[src/rtl/en_demux_seq_pkg.sv]
// Shared definitions for the enable demultiplexer: mode encodings and FSM state type.
package en_demux_seq_pkg;

   localparam logic [1:0] MODE_DIRECT = 2'b00;
   localparam logic [1:0] MODE_AUTO   = 2'b01;
   localparam logic [1:0] MODE_BURST  = 2'b10;
   localparam logic [1:0] MODE_BCAST  = 2'b11;

   typedef logic [0:0] state_t;

   localparam state_t ST_IDLE  = 1'b0;
   localparam state_t ST_BURST = 1'b1;

endpackage

[src/rtl/en_demux_seq_if.sv]
// Control/status bundle between the controller (master) and the enable demultiplexer (slave).
interface en_demux_seq_if #(
   parameter int N_OUT = 16
) ();
   localparam int SEL_W = $clog2(N_OUT);

   logic             en_in;
   logic [1:0]       mode;
   logic [SEL_W-1:0] select;
   logic             clr;
   logic [N_OUT-1:0] en_out;
   logic [SEL_W-1:0] ptr;
   logic             last;
   logic             busy;
   logic             sel_err;

   modport master (
      output en_in, mode, select, clr,
      input  en_out, ptr, last, busy, sel_err
   );

   modport slave (
      input  en_in, mode, select, clr,
      output en_out, ptr, last, busy, sel_err
   );

endinterface

[src/rtl/en_demux_seq_onehot_dec.sv]
// Combinational index-to-one-hot decoder; index k lights bit N_OUT-1-k (index 0 is the MSB).
module onehot_dec #(
   parameter int N_OUT = 16,
   parameter int SEL_W = $clog2(N_OUT)
) (
   input  logic [SEL_W-1:0] idx_i,
   output logic [N_OUT-1:0] onehot_o,
   output logic             valid_o
);

   // decode with range check; out-of-range indices yield all zeros
   always_comb begin
      valid_o  = (32'(idx_i) < N_OUT);
      onehot_o = '0;
      for (int k = 0; k < N_OUT; k++) begin
         onehot_o[N_OUT-1-k] = (32'(idx_i) == k);
      end
   end

endmodule

[src/rtl/en_demux_seq.sv]
// Registered enable demultiplexer: direct, auto-step, self-timed burst sweep and broadcast modes.
module en_demux_seq
   import en_demux_seq_pkg::*;
#(
   parameter int N_OUT = 16
) (
   input  logic           clk,
   input  logic           rst_n,
   en_demux_seq_if.slave  bus
);

   localparam int               SEL_W    = $clog2(N_OUT);
   localparam logic [SEL_W-1:0] PTR_LAST = SEL_W'(N_OUT - 1);
   localparam logic [N_OUT-1:0] CH0_MASK = {1'b1, {(N_OUT-1){1'b0}}};

   state_t           state_q, state_d;
   logic [SEL_W-1:0] ptr_q, ptr_d;
   logic [N_OUT-1:0] en_out_q, en_out_d;
   logic             last_q, last_d;
   logic             busy_q, busy_d;
   logic             sel_err_q, sel_err_d;

   logic [SEL_W-1:0] ptr_base_s;
   logic [SEL_W-1:0] dec_idx_s;
   logic [SEL_W-1:0] ptr_inc_s;
   logic [N_OUT-1:0] dec_onehot_s;
   logic             dec_valid_s;

   // clr in IDLE takes effect before the strobe; decoder index comes from select only in direct mode
   always_comb begin
      if (state_q == ST_BURST) begin
         ptr_base_s = ptr_q;
      end else if (bus.clr) begin
         ptr_base_s = '0;
      end else begin
         ptr_base_s = ptr_q;
      end
      if ((state_q == ST_IDLE) && (bus.mode == MODE_DIRECT)) begin
         dec_idx_s = bus.select;
      end else begin
         dec_idx_s = ptr_base_s;
      end
      if (ptr_base_s == PTR_LAST) begin
         ptr_inc_s = '0;
      end else begin
         ptr_inc_s = ptr_base_s + SEL_W'(1);
      end
   end

   onehot_dec #(
      .N_OUT (N_OUT),
      .SEL_W (SEL_W)
   ) u_dec (
      .idx_i    (dec_idx_s),
      .onehot_o (dec_onehot_s),
      .valid_o  (dec_valid_s)
   );

   // next-state logic; every output defaults to a zero pulse
   always_comb begin
      state_d   = state_q;
      ptr_d     = ptr_q;
      en_out_d  = '0;
      last_d    = 1'b0;
      busy_d    = 1'b0;
      sel_err_d = 1'b0;
      case (state_q)
         ST_BURST: begin
            if (bus.clr) begin
               state_d = ST_IDLE;
               ptr_d   = '0;
            end else begin
               en_out_d = dec_onehot_s;
               busy_d   = 1'b1;
               ptr_d    = ptr_inc_s;
               if (ptr_q == PTR_LAST) begin
                  last_d  = 1'b1;
                  state_d = ST_IDLE;
               end else begin
                  state_d = ST_BURST;
               end
            end
         end
         ST_IDLE: begin
            ptr_d = ptr_base_s;
            if (bus.en_in) begin
               case (bus.mode)
                  MODE_DIRECT: begin
                     if (dec_valid_s) begin
                        en_out_d = dec_onehot_s;
                     end else begin
                        sel_err_d = 1'b1;
                     end
                  end
                  MODE_AUTO: begin
                     en_out_d = dec_onehot_s;
                     ptr_d    = ptr_inc_s;
                     last_d   = (ptr_base_s == PTR_LAST);
                  end
                  MODE_BURST: begin
                     // the sweep always begins at channel 0, whatever ptr holds
                     en_out_d = CH0_MASK;
                     ptr_d    = SEL_W'(1);
                     busy_d   = 1'b1;
                     state_d  = ST_BURST;
                  end
                  MODE_BCAST: begin
                     en_out_d = '1;
                  end
                  default: begin
                     en_out_d = '0;
                  end
               endcase
            end else begin
               en_out_d = '0;
            end
         end
         default: begin
            state_d = ST_IDLE;
            ptr_d   = '0;
         end
      endcase
   end

   // state and registered outputs
   always_ff @(posedge clk or negedge rst_n) begin
      if (!rst_n) begin
         state_q   <= ST_IDLE;
         ptr_q     <= '0;
         en_out_q  <= '0;
         last_q    <= 1'b0;
         busy_q    <= 1'b0;
         sel_err_q <= 1'b0;
      end else begin
         state_q   <= state_d;
         ptr_q     <= ptr_d;
         en_out_q  <= en_out_d;
         last_q    <= last_d;
         busy_q    <= busy_d;
         sel_err_q <= sel_err_d;
      end
   end

   assign bus.en_out  = en_out_q;
   assign bus.ptr     = ptr_q;
   assign bus.last    = last_q;
   assign bus.busy    = busy_q;
   assign bus.sel_err = sel_err_q;

endmodule
[src/flat_wrapper.sv]
// flat-port wrapper written by rule: the top's interface ports become plain ports
module en_demux_seq_flat import en_demux_seq_pkg::*;
#(
   parameter int N_OUT = 16
)
  (clk, rst_n, bus_en_in, bus_mode, bus_select, bus_clr, bus_en_out, bus_ptr, bus_last, bus_busy, bus_sel_err);
  en_demux_seq_if #(.N_OUT(N_OUT)) bus_i ();
  input  logic clk;
  input  logic rst_n;
  input wire logic [$bits(bus_i.en_in)-1:0] bus_en_in;
  input wire logic [$bits(bus_i.mode)-1:0] bus_mode;
  input wire logic [$bits(bus_i.select)-1:0] bus_select;
  input wire logic [$bits(bus_i.clr)-1:0] bus_clr;
  output wire logic [$bits(bus_i.en_out)-1:0] bus_en_out;
  output wire logic [$bits(bus_i.ptr)-1:0] bus_ptr;
  output wire logic [$bits(bus_i.last)-1:0] bus_last;
  output wire logic [$bits(bus_i.busy)-1:0] bus_busy;
  output wire logic [$bits(bus_i.sel_err)-1:0] bus_sel_err;
  assign bus_i.en_in = bus_en_in;
  assign bus_i.mode = bus_mode;
  assign bus_i.select = bus_select;
  assign bus_i.clr = bus_clr;
  assign bus_en_out = bus_i.en_out;
  assign bus_ptr = bus_i.ptr;
  assign bus_last = bus_i.last;
  assign bus_busy = bus_i.busy;
  assign bus_sel_err = bus_i.sel_err;
  en_demux_seq #(.N_OUT(N_OUT)) u_core (.clk(clk), .rst_n(rst_n), .bus(bus_i));
endmodule
[config.mk]
export PLATFORM = ihp-sg13g2
export DESIGN_NAME = en_demux_seq_flat
export DESIGN_NICKNAME = d
export VERILOG_FILES = /design/src/rtl/en_demux_seq_pkg.sv /design/src/rtl/en_demux_seq_if.sv /design/src/rtl/en_demux_seq_onehot_dec.sv /design/src/rtl/en_demux_seq.sv /design/src/flat_wrapper.sv
export SDC_FILE = /design/constraint.sdc
export NUM_CORES = 1
export LEC_CHECK = 0
export BUFFER_PORTS_ARGS = -buffer_cell sg13g2_buf_2
export CAP_MARGIN = 20
export CORE_MARGIN = 20
export CORE_UTILIZATION = 55
export DETAILED_ROUTE_END_ITERATION = 16
export PLACE_DENSITY = 0.83
export SLEW_MARGIN = 20
export SYNTH_ARGS = -nofsm -noshare
export SYNTH_HDL_FRONTEND = slang
export SYNTH_SLANG_ARGS = --single-unit
[constraint.sdc]
create_clock -name clk -period 2.2 [get_ports clk]
set_input_delay 0.11 -clock clk [delete_from_list [all_inputs] [get_ports clk]]
set_output_delay 0.11 -clock clk [all_outputs]
set_load 0.02 [all_outputs]
[ihp-sg13g2_excerpts/config.mk]
# Excerpt of ihp-sg13g2/config.mk
# A value set with ?= is a default, which the design's own settings replace.
export DONT_USE_CELLS += \
sg13g2_lgcp_1 \
sg13g2_sighold \
sg13g2_slgcp_1 \
sg13g2_dfrbp_2
export CORE_MARGIN ?= 17.5
export PLACE_DENSITY ?= 0.65
export MIN_ROUTING_LAYER    ?= Metal2
export MAX_ROUTING_LAYER    ?= Metal5
[ihp-sg13g2_excerpts/tech.lef]
# Excerpt of ihp-sg13g2/lef/sg13g2_tech.lef
LAYER Metal1
  TYPE ROUTING ;
  DIRECTION HORIZONTAL ;
  PITCH 0.42 ;
  WIDTH 0.16 ;
END Metal1
LAYER Metal2
  TYPE ROUTING ;
  DIRECTION VERTICAL ;
  PITCH 0.48 ;
  WIDTH 0.20 ;
END Metal2
LAYER Metal3
  TYPE ROUTING ;
  DIRECTION HORIZONTAL ;
  PITCH 0.42 ;
  WIDTH 0.20 ;
END Metal3
LAYER Metal4
  TYPE ROUTING ;
  DIRECTION VERTICAL ;
  PITCH 0.48 ;
  WIDTH 0.20 ;
END Metal4
LAYER Metal5
  TYPE ROUTING ;
  DIRECTION HORIZONTAL ;
  PITCH 0.42 ;
  WIDTH 0.20 ;
END Metal5
# Excerpt of ihp-sg13g2/lef/sg13g2_stdcell.lef
SITE CoreSite
  CLASS CORE ;
  SIZE 0.48 BY 3.78 ;
END CoreSite
[ihp-sg13g2_excerpts/setRC.tcl]
# Excerpt of ihp-sg13g2/setRC.tcl
# Resistance in kohm and capacitance in pF, per um of wire. Final timing uses extracted values instead.
set_layer_rc -layer Metal2 -resistance 2.53519E-03 -capacitance 1.69121E-04
set_layer_rc -layer Metal3 -resistance 1.54329E-03 -capacitance 1.82832E-04
set_layer_rc -layer Metal4 -resistance 6.31424E-04 -capacitance 1.66454E-04
set_layer_rc -layer Metal5 -resistance 6.84051E-04 -capacitance 8.57431E-05
set_wire_rc -signal -resistance 2.07259E-03 -capacitance 1.73072E-04
set_wire_rc -clock -resistance 2.48603E-03 -capacitance 1.44812E-04
[ihp-sg13g2_excerpts/cells.lib]
/* Excerpt of the cell library that the flow read, with its values unchanged. It holds, for a
   selection of cell families, the type with the most total area after synthesis. It also covers
   part of the worst setup path after layout. Some of that path's arcs have their delay table, with
   only the index points near the path's slews and loads. Where several tables fit an arc's edges,
   the slowest sets its delay; tables that set no delay on this path are left out. The other tables
   are samples, cut to their first index points. Everything else is left out. */
/* ihp-sg13g2/lib/sg13g2_stdcell_typ_1p20V_25C.lib */
library (sg13g2_stdcell_typ_1p20V_25C) {
  delay_model : table_lookup;
  capacitive_load_unit (1,pf);
  leakage_power_unit : "1pW";
  time_unit : "1ns";
  voltage_unit : "1V";
  input_threshold_pct_fall : 50;
  input_threshold_pct_rise : 50;
  nom_temperature : 25;
  nom_voltage : 1.2;
  output_threshold_pct_fall : 50;
  output_threshold_pct_rise : 50;
  slew_lower_threshold_pct_fall : 20;
  slew_lower_threshold_pct_rise : 20;
  slew_upper_threshold_pct_fall : 80;
  slew_upper_threshold_pct_rise : 80;
  operating_conditions (sg13g2_stdcell_typ_1p20V_25C) {
    process : 1;
    temperature : 25;
    voltage : 1.2;
  }
  lu_table_template (TIMING_DELAY_7x7ds1) {
    variable_1 : input_net_transition;
    variable_2 : total_output_net_capacitance;
  }
  power_lut_template (passive_POWER_7x1ds1) {
    variable_1 : input_transition_time;
  }
  cell (sg13g2_a21oi_1) {
    area : 9.072;
    cell_leakage_power : 114.477;
    pin (Y) {
      direction : "output";
      function : "!((A1*A2)+B1)";
      max_capacitance : 0.3;
    }
    pin (A1) {
      direction : "input";
      capacitance : 0.00301392;
      rise_capacitance : 0.00298592;
      fall_capacitance : 0.00304192;
    }
    pin (A2) {
      direction : "input";
      capacitance : 0.00304949;
      rise_capacitance : 0.00309582;
      fall_capacitance : 0.00300316;
    }
    pin (B1) {
      direction : "input";
      capacitance : 0.00287829;
      rise_capacitance : 0.0029488;
      fall_capacitance : 0.00280779;
    }
  }
  cell (sg13g2_a21oi_2) {
    area : 14.5152;
    pin (Y) {
      direction : "output";
      function : "!((A1*A2)+B1)";
      max_capacitance : 0.6;
      timing () {
        related_pin : "A1";
        timing_sense : negative_unate;
        timing_type : combinational;
        cell_fall (TIMING_DELAY_7x7ds1) {
          index_1 ("0.0186, 0.0966");
          index_2 ("0.001, 0.0468, 0.078");
          values ( \
            "0.0360945, 0.133629, 0.197825", \
            "0.0637239, 0.17566, 0.240317" \
          );
        }
      }
    }
    pin (A1) {
      direction : "input";
      capacitance : 0.00581304;
      rise_capacitance : 0.00575811;
      fall_capacitance : 0.00586796;
    }
    pin (A2) {
      direction : "input";
      capacitance : 0.00608028;
      rise_capacitance : 0.00617136;
      fall_capacitance : 0.0059892;
    }
    pin (B1) {
      direction : "input";
      capacitance : 0.00564011;
      rise_capacitance : 0.00578165;
      fall_capacitance : 0.00549856;
    }
  }
  cell (sg13g2_a221oi_1) {
    area : 14.5152;
    pin (Y) {
      direction : "output";
      function : "!((A1*A2)+(B1*B2)+C1)";
      max_capacitance : 0.3;
      timing () {
        related_pin : "A2";
        timing_sense : negative_unate;
        timing_type : combinational;
        when : "(A1 * B1 * !B2 * !C1)";
        cell_rise (TIMING_DELAY_7x7ds1) {
          index_1 ("0.0186, 0.0966");
          index_2 ("0.001, 0.0234");
          values ( \
            "0.118621, 0.318279", \
            "0.148888, 0.349803" \
          );
        }
      }
    }
    pin (A1) {
      direction : "input";
      capacitance : 0.00296655;
      rise_capacitance : 0.00294125;
      fall_capacitance : 0.00299185;
    }
    pin (A2) {
      direction : "input";
      capacitance : 0.00300247;
      rise_capacitance : 0.00305076;
      fall_capacitance : 0.00295419;
    }
    pin (B1) {
      direction : "input";
      capacitance : 0.00292453;
      rise_capacitance : 0.00291621;
      fall_capacitance : 0.00293285;
    }
    pin (B2) {
      direction : "input";
      capacitance : 0.00302059;
      rise_capacitance : 0.00308525;
      fall_capacitance : 0.00295594;
    }
    pin (C1) {
      direction : "input";
      capacitance : 0.0028559;
      rise_capacitance : 0.00293337;
      fall_capacitance : 0.00277843;
    }
  }
  cell (sg13g2_and2_2) {
    area : 10.8864;
    pin (X) {
      direction : "output";
      function : "(A*B)";
      max_capacitance : 0.6;
      timing () {
        related_pin : "B";
        timing_sense : positive_unate;
        timing_type : combinational;
        cell_rise (TIMING_DELAY_7x7ds1) {
          index_1 ("0.0966, 0.174, 0.3294");
          index_2 ("0.001, 0.0468, 0.078");
          values ( \
            "0.119986, 0.198528, 0.24261", \
            "0.144608, 0.224905, 0.269037", \
            "0.181627, 0.265615, 0.309697" \
          );
        }
      }
    }
    pin (A) {
      direction : "input";
      capacitance : 0.00253864;
      rise_capacitance : 0.00254264;
      fall_capacitance : 0.00253463;
    }
    pin (B) {
      direction : "input";
      capacitance : 0.00255322;
      rise_capacitance : 0.00261141;
      fall_capacitance : 0.00249503;
    }
  }
  cell (sg13g2_buf_1) {
    area : 7.2576;
    pin (X) {
      direction : "output";
      function : "A";
      max_capacitance : 0.3;
      timing () {
        related_pin : "A";
        timing_sense : positive_unate;
        timing_type : combinational;
        cell_rise (TIMING_DELAY_7x7ds1) {
          index_1 ("0.0966, 0.174");
          index_2 ("0.0234, 0.039, 0.0648");
          values ( \
            "0.149228, 0.192875, 0.26469", \
            "0.170779, 0.214343, 0.286279" \
          );
        }
      }
    }
    pin (A) {
      direction : "input";
      capacitance : 0.00226339;
      rise_capacitance : 0.00229273;
      fall_capacitance : 0.00223405;
    }
  }
  cell (sg13g2_buf_16) {
    area : 45.36;
    cell_leakage_power : 1385.39;
    pin (X) {
      direction : "output";
      function : "A";
      max_capacitance : 4.8;
    }
    pin (A) {
      direction : "input";
      capacitance : 0.0170499;
      rise_capacitance : 0.0173358;
      fall_capacitance : 0.016764;
    }
  }
  cell (sg13g2_dfrbpq_1) {
    area : 48.9888;
    cell_leakage_power : 510.516;
    pin (Q) {
      direction : "output";
      function : "IQ";
      max_capacitance : 0.3;
      timing () {
        related_pin : "CLK";
        timing_sense : non_unate;
        timing_type : rising_edge;
        cell_rise (TIMING_DELAY_7x7ds1) {
          index_1 ("0.0186, 0.0966");
          index_2 ("0.001, 0.0234, 0.039");
          values ( \
            "0.156312, 0.221556, 0.264872", \
            "0.193883, 0.259702, 0.303134" \
          );
        }
      }
    }
    pin (CLK) {
      direction : "input";
      capacitance : 0.00276968;
      rise_capacitance : 0.00296935;
      fall_capacitance : 0.00253673;
      internal_power () {
        rise_power (passive_POWER_7x1ds1) {
          index_1 ("0.0186, 0.0966");
          values ( \
            "0.0110468, 0.0106605" \
          );
        }
      }
    }
    pin (D) {
      direction : "input";
      capacitance : 0.00141962;
      rise_capacitance : 0.00140953;
      fall_capacitance : 0.00142972;
    }
    pin (RESET_B) {
      direction : "input";
      capacitance : 0.00508666;
      rise_capacitance : 0.00509659;
      fall_capacitance : 0.00507838;
    }
    ff (IQ,IQN) {
      clear : "RESET_B'";
      clocked_on : "CLK";
      next_state : "D";
    }
  }
  cell (sg13g2_nor2_1) {
    area : 7.2576;
    cell_leakage_power : 82.9235;
    pin (Y) {
      direction : "output";
      function : "!(A+B)";
      max_capacitance : 0.3;
    }
    pin (A) {
      direction : "input";
      capacitance : 0.00304068;
      rise_capacitance : 0.00301218;
      fall_capacitance : 0.00306918;
    }
    pin (B) {
      direction : "input";
      capacitance : 0.00291906;
      rise_capacitance : 0.00299277;
      fall_capacitance : 0.00284534;
    }
  }
  cell (sg13g2_nor3_2) {
    area : 16.3296;
    pin (Y) {
      direction : "output";
      function : "!(A+B+C)";
      max_capacitance : 0.6;
      timing () {
        related_pin : "A";
        timing_sense : negative_unate;
        timing_type : combinational;
        cell_fall (TIMING_DELAY_7x7ds1) {
          index_1 ("0.0966, 0.174");
          index_2 ("0.001, 0.0468");
          values ( \
            "0.0566135, 0.128272", \
            "0.0743555, 0.164919" \
          );
        }
      }
    }
    pin (A) {
      direction : "input";
      capacitance : 0.00575969;
      rise_capacitance : 0.00569391;
      fall_capacitance : 0.00582547;
    }
    pin (B) {
      direction : "input";
      capacitance : 0.0057518;
      rise_capacitance : 0.00575015;
      fall_capacitance : 0.00575344;
    }
    pin (C) {
      direction : "input";
      capacitance : 0.00557185;
      rise_capacitance : 0.00574315;
      fall_capacitance : 0.00540054;
    }
  }
  cell (sg13g2_o21ai_1) {
    area : 9.072;
    pin (Y) {
      direction : "output";
      function : "!((A1+A2)*B1)";
      max_capacitance : 0.3;
      timing () {
        related_pin : "A2";
        timing_sense : negative_unate;
        timing_type : combinational;
        cell_rise (TIMING_DELAY_7x7ds1) {
          index_1 ("0.0186, 0.0966");
          index_2 ("0.001, 0.0234, 0.039");
          values ( \
            "0.0584838, 0.216364, 0.323736", \
            "0.0878974, 0.251992, 0.359716" \
          );
        }
      }
    }
    pin (A1) {
      direction : "input";
      capacitance : 0.00337155;
      rise_capacitance : 0.00346418;
      fall_capacitance : 0.00327892;
    }
    pin (A2) {
      direction : "input";
      capacitance : 0.0033406;
      rise_capacitance : 0.00352754;
      fall_capacitance : 0.00315366;
    }
    pin (B1) {
      direction : "input";
      capacitance : 0.00320963;
      rise_capacitance : 0.00329962;
      fall_capacitance : 0.00311964;
    }
  }
}
; Word level (Yosys, flattened, before mapping)
; Cells that the tools add are included.
[word_totals]
ff_bits = 23
latch_bits = 0
mem_bits_rw = 0
romBits = 0
in_bits = 10
wordCells = 55
n_memories = 0
[classes]
add_sub_neg = 1
mul = 0
div = 0
order_cmp = 0
n_eq_ne = 20
shifts = 0
mux = 24
n_bitwise = 1
n_reduce_logical = 4
[op_table]
columns = op, n
row1 = $pmux W16 S3, 1
row2 = $eq A4 B4 Y1 const B, 10
row3 = $mux W16, 2
row4 = $pmux W16 S2, 1
row5 = $mux W4, 6
row6 = $eq A4 B3 Y1 const B, 4
row7 = $pmux W4 S2, 2
row8 = $mux W1, 9
row9 = $eq A4 B2 Y1 const B, 2
row10 = $pmux W1 S2, 3
row11 = $add A4 B1 Y4 const B, 1
row12 = $eq A2 B2 Y1 const B, 2
row13 = $eq A4 B1 Y1 const B, 1
row14 = $logic_not A4 Y1, 1
row15 = $eq A2 B1 Y1 const B, 1
row16 = $logic_not A2 Y1, 1
row17 = $reduce_or A2 Y1, 1
row18 = $logic_and A1 B1 Y1, 1
row19 = $not A1 Y1, 1

; Logic depth before layout (Yosys ltp)
[depth]
word_depth = 7
depth_mapped = 6
mapped_depth_nobuf = 5

; Hierarchy
; From an unflattened synthesis, not the netlist that was laid out.
[hier_totals]
hier_cells = 142
hier_area_um2 = 2298.7
[modules_own_cells]
columns = mod, n_inst, cells_each, area_per_inst_um2, seq_area_each_um2
row1 = en_demux_seq, 1, 118, 2044.6, 1175.7
row2 = onehot_dec, 1, 24, 254.0, 0.0

; Least setup slack after synthesis
; Ideal clock, no wire load.
[synth_timing]
path_type = reg-to-reg
from = register u_core.ptr_q[0] (netlist: u_core.bus.ptr[0])
to = register u_core.last_q (netlist: u_core.bus.last)
arrival_time_ns = 0.928
required_ns = 2.072
path_slack_ns = 1.144
stages_incl_launch_ff = 6
n_path_buf = 0
synth_period_minus_slack_ns = 1.056
cell_sequence = dfrbpq_1 > nor2b_1 > a221oi_1 > nor2_1 > nand2_1 > o21ai_1
[synth_between]
elab_chain_len = 6
word_cells_on_any_way = 9
[synth_rtl]
columns = element, line
row1 = from (decl), en_demux_seq.sv:17  ; logic [SEL_W-1:0] ptr_q, ptr_d;
row2 = from (signal assigned), en_demux_seq.sv:136  ; ptr_q <= ptr_d;
row3 = $mux W4, en_demux_seq.sv:33  ; end else if (bus.clr) begin
row4 = $mux W4, en_demux_seq.sv:31  ; if (state_q == ST_BURST) begin
row5 = $eq A4 B4 Y1, en_demux_seq.sv:98  ; last_d = (ptr_base_s == PTR_LAST);
row6 = $mux W1, en_demux_seq.sv:87  ; case (bus.mode)
row7 = $mux W1, en_demux_seq.sv:86  ; if (bus.en_in) begin
row8 = $pmux W1 S2 *, en_demux_seq.sv:67  ; case (state_q)
row9 = via u_core.last_d, en_demux_seq.sv:19  ; logic last_q, last_d;
row10 = to (signal assigned), en_demux_seq.sv:138  ; last_q <= last_d;
row11 = to (decl), en_demux_seq.sv:19
; The timed path passes the listed nets; every way through them passes the cells marked *.

; Worst setup path after layout
[layout_timing]
from = register u_core.state_q
to = register u_core.en_out_q[15] (netlist: u_core.bus.en_out[15])
[layout_between]
elab_chain_len = 7
word_cells_on_any_way = 9
[layout_rtl]
columns = element, line
row1 = from (decl), en_demux_seq.sv:16  ; state_t state_q, state_d;
row2 = from (signal assigned), en_demux_seq.sv:135  ; state_q <= state_d;
row3 = $not A1 Y1, "en_demux_seq.sv:38, en_demux_seq.sv:67"
row4 = $logic_and A1 B1 Y1, en_demux_seq.sv:38  ; if ((state_q == ST_IDLE) && (bus.mode == MODE_DIRECT)) begin
row5 = $mux W4, en_demux_seq.sv:38
row6 = $logic_not A4 Y1, en_demux_seq_onehot_dec.sv:16  ; onehot_o[N_OUT-1-k] = (32'(idx_i) == k);
row7 = $pmux W16 S3, en_demux_seq.sv:87
row8 = $mux W16, en_demux_seq.sv:86
row9 = $pmux W16 S2 *, en_demux_seq.sv:67
row10 = via u_core.en_out_d[15], en_demux_seq.sv:18  ; logic [N_OUT-1:0] en_out_q, en_out_d;
row11 = to (signal assigned), en_demux_seq.sv:137  ; en_out_q <= en_out_d;
row12 = to (decl), en_demux_seq.sv:18
; Marked as above.

; The excerpt's cells in the synthesized netlist
[synth_cell_usage]
columns = cell_type, n, area_um2
row1 = dfrbpq_1, 23, 1126.7
row2 = a21oi_1, 22, 199.6
row3 = nor2_1, 22, 159.7
row4 = buf_16, 2, 90.7
row5 = o21ai_1, 7, 63.5
row6 = a221oi_1, 4, 58.1
row7 = buf_1, 5, 36.3
row8 = and2_2, 2, 21.8
row9 = nor3_2, 1, 16.3
row10 = a21oi_2, 1, 14.5
row11 = types not in the excerpt (17), 47, 431.8
row12 = total, 136, 2219.0

; Slew, load and delay along the final worst setup path
; Extracted parasitics: loads include the wires, and delays are computed at the effective capacitance, not at the whole load.
[layout_launch]
path_type = reg-to-reg
launch_clk_at_ns = 0.1979
[layout_path_arcs]
columns = cell_type, arc, edges, input_wire_delay_ns, input_slew_ns, load_cap_pF, cell_delay_ns
row1 = dfrbpq_1, CLK -> Q, rise -> rise, 0.0000, 0.0723, 0.0252, 0.2527
row2 = buf_1, A -> X, rise -> rise, 0.0003, 0.1081, 0.0308, 0.1729
row3 = nor3_2, A -> Y, rise -> fall, 0.0002, 0.1313, 0.0183, 0.0948
row4 = a221oi_1, A2 -> Y, fall -> rise, 0.0002, 0.0621, 0.0213, 0.3172
row5 = and2_2, B -> X, rise -> rise, 0.0004, 0.3212, 0.0262, 0.2256
row6 = a21oi_2, A1 -> Y, rise -> fall, 0.0001, 0.0758, 0.0048, 0.0654
row7 = o21ai_1, A2 -> Y, fall -> rise, 0.0000, 0.0545, 0.0051, 0.1017
[layout_path_end]
arrival_time_ns = 1.4297
required_ns = 2.2563
path_slack_ns = 0.8266

==> results.toml <==
[global_route]
metal2_usage_pct = 14.8
antenna_found_initial = 0
grt_pass1_wl_um = 6320
grt_util_metal3_pct = 7.87
track_usage_pct = 5.42
grt.metal4_usage_pct = 0
grt_max_degree = 9
grt_pass1_vias = 1002
grt.overflow.total = 0
grt_busiest_layer = "Metal2"

[worst_setup_path]
required_ns = 2.26
rr_startpoint = "u_core.state_q"
path_cells = "buf_1, nor3_2, a221oi_1, and2_2, a21oi_2, o21ai_1"
critical_path_class = "reg2reg"
end_kind = "register"
critPathArrivalTime_ns = 1.43
slowest_delay_ns = 0.32
cp_max_fo = 8
critPathSlowestCell = "a221oi_1"
startpoint = "u_core.state_q"
cp-start-kind = "register"

[logic_synthesis]
yosys_register_bits = 23
syn_nets = 146
syn_area_um2 = 2220
syn_avg_cell_area_um2 = 16.3
ys_seq_area_share_pct = 50.8
netlist_instances = 136
yosys_warnings = 1
yosys.cell_types.count = 27

[final_layout]
nets = 187
stdcell_area_um2 = 2490
syn2layout_area_growth_pct = 12.4
diodes = 0
final_cells = 176
layout-drive-gt1-share_pct = 25.0
num-fill-cells = 211

[placed_design]
port_buffers = 31
dp_cells = 170
placed_cell_area_um2 = 2440
place.gp.congestion = 0.531
dp_hpwl_um = 3170

[route]
wl_per_cell_um = 22.5
ant_nets = 0
wl_metal4_um = 76
wl_metal3_um = 1750
drc = 0
wl_metal2_um = 2140
dr.pass1.iters = 4
drt-total-wl_um = 3960
drt-initial-drc-count = 54
via_count = 1031
vias_per_cell = 5.86

[die]
core_um2 = 3830
die_x_um = 104
boundaryPins = 33
die_h_um = 104
num_rows = 16
die_area_um2 = 10700
start_util_pct = 57.9
n_tap_cell = 0

[power]
power.share.clock_pct = 15.2
ir_drop_mv = 1.85
internal_power_uw = 679
power_density_nw_per_um2 = 336
power.share.combinational_pct = 14.2
power.share.sequential_pct = 70.6
leakagePower_uw = 0.0942
power.share.switching_pct = 19.0
netSwitchingPower_uw = 160

[cts]
clock_sinks = 23
clockRootBuffer = "buf_2"
clk_latency_ns = 0.20
cts_buffers = 5
tritoncts = "built"
clk_pin_slew_ns = 0.07
post_cts_resized = 0
htree_levels = 2
cts_buffer_depth = 2
ctsHoldBuffers = 0
cts_setup_buffers = 0

[flow_run]
drv_cap = 0

[sta]
min_period_over_period_pct = 62.4
setup_viol = 0
worst_slew_pin_slew_ns = 0.321
max-slew-margin-rel_pct = 87.2
fin_worst_skew_ns = 0.0122
rsz0062_at_grt = "no"
hold_viol = 0
maxSlewViolCount = 0
fmax_mhz = 728
hold_ws_ns = 0.0518
tns_ns = 0
post-route-min-period_ns = 1.37
drv_fanout = 0

[min_path]
hold_class = "in2reg"
hold_start = "bus_clr"

[status]
status = "finished, final reports clean"
-- cell usage after synthesis (all sizes together) --
master	n	share of area (%)
xor2	1	0.65
nand3	3	1.2
a21oi	23	9.6
nor4	1	0.49
or3	1	0.57
nor2b	12	5.6
and3	1	0.57
nand2b	5	2.0
a21o	1	0.57
nor3	3	1.6
buf	8	6.1
dfrbpq	23	51
o21ai	7	2.9
nand2	7	2.3
nor2	22	7.2
inv	4	0.98
a221oi	4	2.6
and2	7	3.0
tielo	1	0.33
nand4	1	0.49
or2	1	0.41
-- cell usage in the layout, fill, tap and decap left out --
| master | netlist | final |
|---|---|---|
| buf_2 | 1 | 36 |
| dfrbpq_1 | 23 | 23 |
| a21oi_1 | 22 | 22 |
| nor2_1 | 22 | 22 |
| buf_1 | 5 | 11 |
| nor2b_1 | 8 | 8 |
| nand2_1 | 7 | 7 |
| o21ai_1 | 7 | 7 |
| nand2b_1 | 5 | 5 |
| and2_1 | 5 | 5 |
| inv_1 | 4 | 5 |
| a221oi_1 | 4 | 4 |
| nor2b_2 | 4 | 4 |
| nand3_1 | 3 | 3 |
| and2_2 | 2 | 2 |
| nor3_1 | 2 | 2 |
| nor3_2 | 1 | 1 |
| or2_1 | 1 | 1 |
| and3_1 | 1 | 1 |
| nor4_1 | 1 | 1 |
| xor2_1 | 1 | 1 |
| a21o_1 | 1 | 1 |
| nand4_1 | 1 | 1 |
| or3_1 | 1 | 1 |
| a21oi_2 | 1 | 1 |
| tielo | 1 | 1 |
-- critical path: cells and delay by family (launching register included) --
kind,cells,cell delay (ns)
compound gates,3,0.49
flops,1,0.25
simple gates,2,0.32
buf+inv,1,0.17
-- flip-flops by register name, indices dropped and copies added (netlist names) --
signal and cells:
u_core.bus.ptr 4, u_core.state_q 1, u_core.bus.busy 1, u_core.bus.en_out 16, u_core.bus.last 1
-- power groups by stage --
stage          Sequential [uW]  Combinational [uW]  Clock (uW)
3_3_place_gp               601                 115           0
6_report                   592                 119         128
3_5_place_dp               602                 118           0
2_1_floorplan              616                67.7           0
4_1_cts                    592                 119         132
5_1_grt                    592                 130         145
-- final timing paths --
path | to | slack, ns | cells after the start
max in group asynchronous | u_core.bus.en_out[15] | 1.60 | 3
max reg2reg | u_core.bus.en_out[15] | 0.83 | 6
min | u_core.bus.ptr[2] | 0.05 | 2
max | u_core.bus.en_out[15] | 0.83 | 6
min reg2reg | u_core.bus.ptr[3] | 0.39 | 2
min in group asynchronous | u_core.bus.en_out[12] | 0.09 | 1
-- kinds of logic (layout without fill, tap and decap cells) --
kind of cell / after synthesis / count (layout) / synth area share, %
buffers and inverters: 12 / 52 / 7.11
AND/OR/NAND/NOR: 64 / 64 / 25.4
flip-flops: 23 / 23 / 50.8
other: 1 / 1 / 0.327
XOR/XNOR: 1 / 1 / 0.654
AO/OA/AOI/OAI: 35 / 35 / 15.7
-- cell type report --
cell class                      instances  area, um^2  share of cell area (%)
Multi-Input combinational cell        100         927                    37.2
Sequential cell                        23        1130                    45.2
Tie cell                                1        7.26                   0.291
Inverter                                4        21.8                   0.873
Clock inverter                          1        5.44                   0.218
Timing Repair Buffer                   42         361                    14.5
Clock buffer                            5        45.4                    1.82
-- per-stage QoR --
stage | util, % | setup WS, ns | power (uW)
2_1_floorplan | - | 1.14 | 684
3_3_place_gp | 63.8 | 0.978 | 716
3_5_place_dp | 63.8 | 0.870 | 720
4_1_cts | 65.1 | 0.835 | 842
5_1_grt | 65.1 | 0.721 | 867
6_report | 65.1 | 0.827 | 838
-- routing by layer --
layer | vias to the layer above | share of wire, %
Metal3 | 24 | 44
Metal2 | 453 | 54
Metal4 | 0 | 1.9
Metal1 | 554 | -
Metal5 | - | 0
No activity file was read; power rests on OpenSTA's default activity.
